==> src/rtl/gates_pkg.sv <==
// gates_pkg: shared definitions for the registered bitwise logic unit.
//   GATES_NUM_FUNCS : number of result functions produced
//   GATES_MAX_W     : widest legal operand width
//   gate_fn_e       : function index used by benches and debug views
//   gate_ref()      : reference result of one function on two operands
//                     (full GATES_MAX_W bits; caller masks to its width)
package gates_pkg;

  localparam int GATES_NUM_FUNCS = 5;
  localparam int GATES_MAX_W     = 64;

  typedef enum logic [2:0] {
    FN_AND  = 3'd0,
    FN_OR   = 3'd1,
    FN_XOR  = 3'd2,
    FN_NAND = 3'd3,
    FN_NOR  = 3'd4
  } gate_fn_e;

  function automatic logic [GATES_MAX_W-1:0] gate_ref(
    input gate_fn_e               fn,
    input logic [GATES_MAX_W-1:0] a,
    input logic [GATES_MAX_W-1:0] b
  );
    logic [GATES_MAX_W-1:0] r;
    case (fn)
      FN_AND:  r = a & b;
      FN_OR:   r = a | b;
      FN_XOR:  r = a ^ b;
      FN_NAND: r = ~(a & b);
      FN_NOR:  r = ~(a | b);
      default: r = '0;
    endcase
    return r;
  endfunction

endpackage

==> src/rtl/gates_comb.sv <==
// gates_comb: purely combinational five-function bitwise unit.
//   a_i, b_i   : WIDTH-bit operands
//   and_o      : a & b
//   or_o       : a | b
//   xor_o      : a ^ b
//   nand_o     : ~(a & b)
//   nor_o      : ~(a | b)
// Each bit slice sees only its own operand bits; no cross-bit terms.
module gates_comb
  import gates_pkg::*;
#(
  parameter int WIDTH = 4
) (
  input  logic [WIDTH-1:0] a_i,
  input  logic [WIDTH-1:0] b_i,
  output logic [WIDTH-1:0] and_o,
  output logic [WIDTH-1:0] or_o,
  output logic [WIDTH-1:0] xor_o,
  output logic [WIDTH-1:0] nand_o,
  output logic [WIDTH-1:0] nor_o
);

  for (genvar i = 0; i < WIDTH; i++) begin : g_bit
    assign and_o[i]  = a_i[i] & b_i[i];
    assign or_o[i]   = a_i[i] | b_i[i];
    assign xor_o[i]  = a_i[i] ^ b_i[i];
    assign nand_o[i] = ~(a_i[i] & b_i[i]);
    assign nor_o[i]  = ~(a_i[i] | b_i[i]);
  end

endmodule

==> src/rtl/gates_reg.sv <==
// gates_reg: registered five-function bitwise logic unit (one pipeline stage).
//   clk       : clock, rising edge
//   rst       : synchronous active-high reset (wins over in_valid)
//   in_valid  : a/b carry an operand pair this cycle
//   a, b      : WIDTH-bit operands
//   out_valid : y1..y5 were loaded at the last edge
//   y1..y5    : AND, OR, XOR, NAND, NOR of the last accepted pair
// Results hold while idle; only reset clears them.
module gates_reg
  import gates_pkg::*;
#(
  parameter int WIDTH = 4
) (
  input  logic             clk,
  input  logic             rst,
  input  logic             in_valid,
  input  logic [WIDTH-1:0] a,
  input  logic [WIDTH-1:0] b,
  output logic             out_valid,
  output logic [WIDTH-1:0] y1,
  output logic [WIDTH-1:0] y2,
  output logic [WIDTH-1:0] y3,
  output logic [WIDTH-1:0] y4,
  output logic [WIDTH-1:0] y5
);

  logic [WIDTH-1:0] y1_d, y2_d, y3_d, y4_d, y5_d;
  logic [WIDTH-1:0] y1_q, y2_q, y3_q, y4_q, y5_q;
  // Single-stage valid shift register: vld_pipe[0] is the input side.
  logic [1:0]       vld_pipe;

  gates_comb #(.WIDTH(WIDTH)) u_comb (
    .a_i    (a),
    .b_i    (b),
    .and_o  (y1_d),
    .or_o   (y2_d),
    .xor_o  (y3_d),
    .nand_o (y4_d),
    .nor_o  (y5_d)
  );

  assign vld_pipe[0] = in_valid;

  always_ff @(posedge clk) begin
    if (rst) begin
      vld_pipe[1] <= 1'b0;
      y1_q <= '0;
      y2_q <= '0;
      y3_q <= '0;
      y4_q <= '0;
      y5_q <= '0;
    end else begin
      vld_pipe[1] <= vld_pipe[0];
      // Operands are ignored when not valid, so held results stay clean.
      if (vld_pipe[0]) begin
        y1_q <= y1_d;
        y2_q <= y2_d;
        y3_q <= y3_d;
        y4_q <= y4_d;
        y5_q <= y5_d;
      end
    end
  end

  assign out_valid = vld_pipe[1];
  assign y1 = y1_q;
  assign y2 = y2_q;
  assign y3 = y3_q;
  assign y4 = y4_q;
  assign y5 = y5_q;

endmodule

==> config.mk <==
export PLATFORM = ihp-sg13g2
export DESIGN_NAME = gates_reg
export DESIGN_NICKNAME = d
export VERILOG_FILES = /design/src/rtl/gates_pkg.sv /design/src/rtl/gates_comb.sv /design/src/rtl/gates_reg.sv
export SDC_FILE = /design/constraint.sdc
export NUM_CORES = 1
export LEC_CHECK = 0
export ABC_AREA = 1
export BUFFER_PORTS_ARGS = -buffer_cell sg13g2_buf_2
export CORE_AREA = 20 20 83 86
export DETAILED_ROUTE_END_ITERATION = 8
export DIE_AREA = 0 0 103 106
export MAX_ROUTING_LAYER = Metal4
export PLACE_DENSITY = 0.71
export SLEW_MARGIN = 20
export SYNTH_ARGS = -nofsm -noshare
export SYNTH_HDL_FRONTEND = slang
export SYNTH_SLANG_ARGS = --single-unit
==> constraint.sdc <==
create_clock -name clk -period 0.8 [get_ports clk]
set_input_delay 0.12 -clock clk [delete_from_list [all_inputs] [get_ports clk]]
set_output_delay 0.12 -clock clk [all_outputs]
set_load 0.02 [all_outputs]
Word level (Yosys, flattened, before mapping)
Index checks and enable logic that the tools add are counted.
Operators by class
  $add $sub $neg: 0
  $mul: 0
  divide/modulo/power cells: 0
  order comparisons: 0
  equal/unequal tests: 0
  shifts and indexed selects: 0
  mux-type cells: 0
  bitwise operators: 20
  reductions and logical operators: 0
Operators by type and width (number)
  $not 1->1: 8
  $and 1x1->1: 4
  $or 1x1->1: 4
  $xor 1x1->1: 4
Storage, ports and cells
  bits in registers: 21
  bits in latches: 0
  RAM bits: 0
  ROM bits: 0
  bits of input ports: 11
  output and inout port bits: 21
  word-level logic and storage cells: 26
  memories kept: 0

Longest topological paths before layout
Gate-level depths: netlist (run 1).
  word-level depth: 2
  mapped depth: 5
  depth with buffers taken out: 4

Modules after synthesis
Synthesis (run 1) repeated with hierarchy kept, for this count alone.
Unflattened totals
  cells, all modules: 171
  area, all modules: 2605.5 um2
By module, submodules not included
  gates_reg: instances 1, cells an instance 151, area each 2409.5 um2, sequential area each 1028.8 um2
  gates_comb: instances 1, cells an instance 20, area each 196.0 um2, sequential area each 0.0 um2

Least setup slack after synthesis (run 1)
Ideal clock, no wire load.
  kind: register to register
  start: register, netlist name y3[0]
  end: register y3_q[0] (netlist: y3[0])
  setup time: 0.120 ns
  arrival time: 0.393 ns
  required time: 0.680 ns
  path slack: 0.287 ns
  cell stages (with the launch flop): 4
  buffers on the path: 0
  clock period less this slack: 0.513 ns
  path through: dfrbpq_1 -> nand2_2 -> nor2b_1 -> nor2_1
RTL lines
  end signal: assignment: RTL line gates_reg.sv:58  | y3_q <= y3_d;
  end: declaration: RTL line gates_reg.sv:28  | logic [WIDTH-1:0] y1_q, y2_q, y3_q, y4_q, y5_q;

Final worst setup path (run 1)
  start: register y4_q[2] (netlist: y4[2])
  end: output port y4[2]
RTL lines
  start: declaration: RTL line gates_reg.sv:28
  start signal: assignment: RTL line gates_reg.sv:59  | y4_q <= y4_d;
  end: declaration: RTL line gates_reg.sv:23  | output logic [WIDTH-1:0] y4,
No word-level cell between the ends.

==> results of run 1 <==
[path summary, 6_finish.rpt]
path / startpoint / end / slack, ns / cells past startpoint
worst min-delay path: rst / y5[3]$_SDFFE_PP0P_ / 0.09 / 2
worst max-delay path: y4[2]$_SDFFE_PP0P_ / y4[2] / 0.16 / 1
worst min register to register: y2[2]$_SDFFE_PP0P_ / y2[2]$_SDFFE_PP0P_ / 0.31 / 2
worst max register to register: y4[2]$_SDFFE_PP0P_ / y4[2]$_SDFFE_PP0P_ / 0.28 / 3
[where the power goes]
part           switching (mW)  total, mW  internal (mW)
Combinational           0.125      0.204         0.0789
Clock                   0.225      0.361          0.136
Sequential             0.0199       1.50           1.48
Total                   0.370       2.06           1.69
[routing by layer]
metal   up-vias  global-route usage [%]
Metal5        -                       -
Metal4        0                       0
Metal3        3                    7.37
Metal2      282                    9.79
Metal1      403                       -
[cell type report]
type	count	area [um^2]	share of cell area [%]
inverters	2	29.0	1.37
tie cells	21	152	7.17
flip-flops and latches	21	1030	48.4
repair buffers	36	321	15.1
multi-input cells	65	533	25.1
clock buffers	5	45.4	2.13
clock inverters	3	16.3	0.768
[per-stage QoR]
| stage | power [mW] | cell area [um^2] | hold WS, ns | setup slack [ns] |
|---|---|---|---|---|
| floorplan | 1.65 | 1830 | 0.238 | 0.287 |
| global placement | 1.73 | 2060 | 0.293 | 0.0401 |
| detailed placement | 1.73 | 2060 | 0.293 | 0.0284 |
| CTS | 2.09 | 2130 | 0.0825 | 0.150 |
| global route | 2.15 | 2130 | 0.0800 | 0.111 |
| finish | 2.06 | 2130 | 0.0874 | 0.164 |
[cell usage in the layout, fill, tap and decap left out]
cell,count
nand2_2,7
o21ai_1,4
a21oi_1,8
inv_8,1
tiehi,21
inv_1,3
dfrbpq_1,21
buf_1,3
inv_4,1
nor2_1,25
buf_2,38
nand2_1,13
nor2b_1,8
[sequential cells by signal (all words and copies together) (netlist names)]
name,count
y4,4
y3,4
y1,4
y2,4
y5,4
out_valid,1
[cell families after synthesis]
logic type	share of synthesized area, %
AO/OA/AOI/OAI	6.47
buffers and inverters	6.69
flip-flops	61.2
other	0.431
AND/OR/NAND/NOR	25.2
[synthesized netlist by cell type]
cell type  count  share of area [%]
inv_4          1               0.65
nor2_1        25                 11
nand2_2        7                4.5
buf_4          1               0.86
a21oi_1        8                4.3
nor2b_1        8                4.3
dfrbpq_1      21                 61
inv_8          1                1.1
tiehi          1               0.43
o21ai_1        4                2.2
buf_16         1                2.7
nand2_1       13                5.6
buf_8          1                1.4
==> results.json, run 1 <==
{
  "drt-initial-drc-count": 20,
  "core_region_area_um2": 3770,
  "max_slew.worst_pin.slew_ns": 0.189,
  "top_layer_used": "Metal4",
  "globalplace.congestion": 0.661,
  "ioPinCount": 32,
  "vias_per_cell": 4.50,
  "drv_fanout": 0,
  "p_leak_nw": 109,
  "ys_ff_latch": 21,
  "postCtsSetupRepairBufs": 0,
  "vias": 688,
  "ir_worst_vdd_v": 0.0128,
  "num_rows": 16,
  "endpoint_kind": "output pin",
  "drive_gt1_share_pct": 30.7,
  "yosys_warnings": 1,
  "hp-class": "primary input to register",
  "status": "finished, final reports clean",
  "cts.clk_slew.worst_paths_ns": 0.07,
  "final_core_util_pct": 56.3,
  "clk_latency_ns": 0.20,
  "yosysSeqAreaShare_pct": 61.2,
  "final_cells": 153,
  "hold_viol_final": 0,
  "diodes": 0,
  "grt_pass1_wl_mm": 4.78,
  "finClkSkew_ns": 0,
  "ctsHtreeMaxLevel": 2,
  "start_util_pct": 44.6,
  "setup_tns_ns": 0,
  "taps": 0,
  "timing.slew.headroom_pct": 92.5,
  "grt_max_degree": 9,
  "fill_cells": 229,
  "ys_types": 13,
  "finalSetupViolations": 0,
  "wl_mm": 3.05,
  "cts_hold_buf": 0,
  "dp.cells": 145,
  "period_share_pct": 79.4,
  "ant_nets": 0,
  "cts_tree": "built",
  "powerDensity_nw_per_um2": 970,
  "max_stage_delay_ns": 0.21,
  "die-area_um2": 10900,
  "clkSinkCount": 21,
  "cts_max_path_buffers": 2,
  "rsz0062_at_grt": "no",
  "start_kind": "register",
  "required_ns": 0.68,
  "antenna_found_initial": 0,
  "first_pass_iters": 2,
  "syn2layout_area_growth_pct": 26.4,
  "routedWlPerCell_um": 20.0,
  "cp.arrival_ns": 0.52,
  "die_height_um": 106,
  "cts-root-buf": "buf_2",
  "clock.fmax_mhz": 1570,
  "metal3_length_mm": 1.53,
  "path_delay_family": "flip-flops",
  "worst-setup-path-type": "register to output pin",
  "cap_violations": 0,
  "grt_usage_pct": 5.91,
  "fin_nets": 163,
  "slew_viol_final": 0,
  "slowest_stage": "dfrbpq_1",
  "syn-cell-area_um2": 1680,
  "grt-ovfl-total": 0,
  "hpwl_mm": 2.50,
  "avgSynthCellArea_um2": 18.3,
  "port_buffers": 31,
  "cp_cell_sequence": "buf_2",
  "wl_metal4_um": 7,
  "die-width_um": 103,
  "crit_buf_inv": 1,
  "cts_resized": 0,
  "path_max_fanout": 2,
  "postSynthCellCount": 92,
  "numCtsBuffers": 5,
  "drc": 0,
  "wl_metal2_mm": 1.52,
  "grt_pass1_vias": 777,
  "layout_min_cycle_time_ns": 0.636
}
Power figures use the tool's default switching activity.
==> inputs of run 2 (changes only) <==
--- a/config.mk
+++ b/config.mk
@@ -5,13 +5,13 @@
 export SDC_FILE = /design/constraint.sdc
 export NUM_CORES = 1
 export LEC_CHECK = 0
-export ABC_AREA = 1
+export ABC_AREA = 0
 export BUFFER_PORTS_ARGS = -buffer_cell sg13g2_buf_2
 export CORE_AREA = 20 20 83 86
 export DETAILED_ROUTE_END_ITERATION = 8
 export DIE_AREA = 0 0 103 106
 export MAX_ROUTING_LAYER = Metal4
-export PLACE_DENSITY = 0.71
+export PLACE_DENSITY = 0.7
 export SLEW_MARGIN = 20
 export SYNTH_ARGS = -nofsm -noshare
 export SYNTH_HDL_FRONTEND = slang
==> results.json, run 2 <==
{
  "status": "finished, final reports clean",
  "die-area_um2": 10900,
  "final_common_cell": "buf_2",
  "syn2layout_area_growth_pct": 28.4,
  "synth_commonest_cells": "dfrbpq_1 (21), a21oi_1 (12), o21ai_1 (12), nand2_1 (8), nor2b_1 (8)",
  "yosysSeqAreaShare_pct": 62.9,
  "first_pass_iters": 4,
  "ctsHtreeMaxLevel": 2,
  "cts_tree": "built",
  "r2r-start": "y1[2]$_SDFFE_PP0P_",
  "synth_ff_type": "dfrbpq_1",
  "avgSynthCellArea_um2": 19.9,
  "yosys_warnings": 1,
  "cts-root-buf": "buf_2",
  "grt-ovfl-total": 0,
  "hold_viol_final": 0,
  "grt_max_degree": 9,
  "period_share_pct": 78.7,
  "synthTopCellsByArea": "dfrbpq_1 (63%), a21oi_1 (6.7%), o21ai_1 (6.7%)",
  "timing.slew.headroom_pct": 94.8,
  "r2r_cells": 2,
  "syn-cell-area_um2": 1630,
  "cts_hold_buf": 0,
  "hp-class": "primary input to register",
  "slowest_stage": "dfrbpq_1",
  "synth_compound_area_share_pct": 13.3,
  "routedWlPerCell_um": 21.4,
  "cp_cell_sequence": "buf_2",
  "worst-setup-path-type": "register to output pin",
  "hold_end": "y1[1]$_SDFFE_PP0P_",
  "r2r-end": "y1[2]$_SDFFE_PP0P_",
  "cts_resized": 0,
  "taps": 0,
  "postSynthCellCount": 82,
  "ir_worst_vdd_v": 0.00271,
  "clock.fmax_mhz": 1590,
  "cp.arrival_ns": 0.51,
  "vias": 679,
  "path_delay_family": "flip-flops",
  "hpwl_mm": 2.53,
  "numCtsBuffers": 5,
  "ys_ff_latch": 21,
  "diodes": 0,
  "ys_types": 15,
  "powerDensity_nw_per_um2": 975,
  "drive_gt1_share_pct": 28.7,
  "max_slew.worst_pin.slew_ns": 0.130,
  "reg2reg_slack_ns": 0.33,
  "finalSetupViolations": 0,
  "rsz0062_at_grt": "no",
  "start_kind": "register",
  "cap_violations": 0,
  "ant_nets": 0,
  "totalPowerFinal_mw": 2.05,
  "max_stage_delay_ns": 0.21,
  "fin_nets": 153,
  "drv_fanout": 0,
  "start_util_pct": 43.3,
  "final_cell_mix": "buf_2 (39), dfrbpq_1 (21), tiehi (21)",
  "slew_viol_final": 0,
  "drt-initial-drc-count": 14,
  "synth_comb_area_leader": "simple AND/OR/NAND/NOR gates",
  "cts.clk_slew.worst_paths_ns": 0.06,
  "wl_mm": 3.06,
  "antenna_found_initial": 0,
  "drc": 0,
  "wl_metal2_mm": 1.65,
  "grt_pass1_vias": 759,
  "wl_metal4_um": 2,
  "synth-simple-area-share_pct": 13.8,
  "synthMostInstantiatedCell": "dfrbpq_1",
  "cts_max_path_buffers": 2,
  "setup_tns_ns": 0,
  "die-width_um": 103,
  "crit_buf_inv": 1,
  "postCtsSetupRepairBufs": 0,
  "clkSinkCount": 21,
  "globalplace.congestion": 0.633,
  "layout_min_cycle_time_ns": 0.630,
  "synth_mux_area_share_pct": 0,
  "ioPinCount": 32,
  "synth_area_leader_cell": "dfrbpq_1",
  "p_leak_nw": 111,
  "min_path_cells": 2,
  "finClkSkew_ns": 0,
  "worstHoldStart": "rst",
  "synthXorXnorAreaFrac_pct": 3.55,
  "grt_usage_pct": 5.90,
  "die_height_um": 106,
  "grt_pass1_wl_mm": 4.78,
  "port_buffers": 31,
  "core_region_area_um2": 3770,
  "yosysTopAreaCellShare_pct": 62.9,
  "num_rows": 16,
  "clk_latency_ns": 0.18,
  "path_max_fanout": 2,
  "metal3_length_mm": 1.40,
  "vias_per_cell": 4.75,
  "required_ns": 0.68,
  "endpoint_kind": "output pin"
}
==> run 2: cell types whose count changed after synthesis <==
cell,before,now
a21oi_1,8,12
nand3_1,0,4
buf_2,0,2
xnor2_1,0,4
buf_8,1,2
nor2_1,25,1
inv_8,1,0
or3_1,0,4
nand2_2,7,0
buf_16,1,0
inv_2,0,1
o21ai_1,4,12
nand2_1,13,8
==> run 2: power breakdown <==
group	switching, mW	internal [mW]	total, mW
clock	0.214	0.136	0.350
sequential	0.0210	1.48	1.50
combinational	0.118	0.0797	0.198
==> run 2: worst max-delay path by stage <==
stage	startpoint	end	slack, ns	depth (start not counted)
4_1_cts	y3[2]$_SDFFE_PP0P_	y3[2]	0.16	1
2_1_floorplan	in_valid	y2[2]$_SDFFE_PP0P_	0.25	4
6_report	y4[0]$_SDFFE_PP0P_	y4[0]	0.17	1
3_5_place_dp	in_valid	y1[2]$_SDFFE_PP0P_	0.1	4
5_1_grt	y3[2]$_SDFFE_PP0P_	y3[2]	0.11	1
3_3_place_gp	in_valid	y4[1]$_SDFFE_PP0P_	0.14	4
==> run 2: cell type report <==
class / count / area [um^2]
tie: 21 / 152
sequential: 21 / 1030
clock inverter: 3 / 16.3
clock buffer: 5 / 45.4
inverter: 2 / 18.1
multi-input combinational: 53 / 501
fill: 225 / 1670
timing repair buffer: 38 / 337
==> run 2: layer usage <==
metal | vias to the layer above | GRT usage, % | share of wire (%)
Metal4 | 0 | 0 | 0.065
Metal1 | 390 | - | -
Metal2 | 287 | 10.5 | 54
Metal5 | - | - | 0
Metal3 | 2 | 6.81 | 46
==> run 2: cell families after synthesis <==
logic type	count (synthesis)
buffers and inverters	7
and+or+nand+nor	25
xor gates and xnor gates	4
other	1
AOI/OAI and AO/OA	24
DFF	21
==> run 2: through the flow <==
step / hold slack [ns] / utilization, % / cell area (um^2) / setup slack, ns / instances
floorplan: 0.240 / - / 1780 / 0.250 / 102
global placement: 0.279 / 54.0 / 2040 / 0.135 / 135
detailed placement: 0.280 / 54.0 / 2040 / 0.0962 / 135
CTS: 0.0717 / 55.6 / 2100 / 0.157 / 143
global route: 0.0531 / 55.6 / 2100 / 0.111 / 143
finish: 0.0825 / 55.6 / 2100 / 0.170 / 143
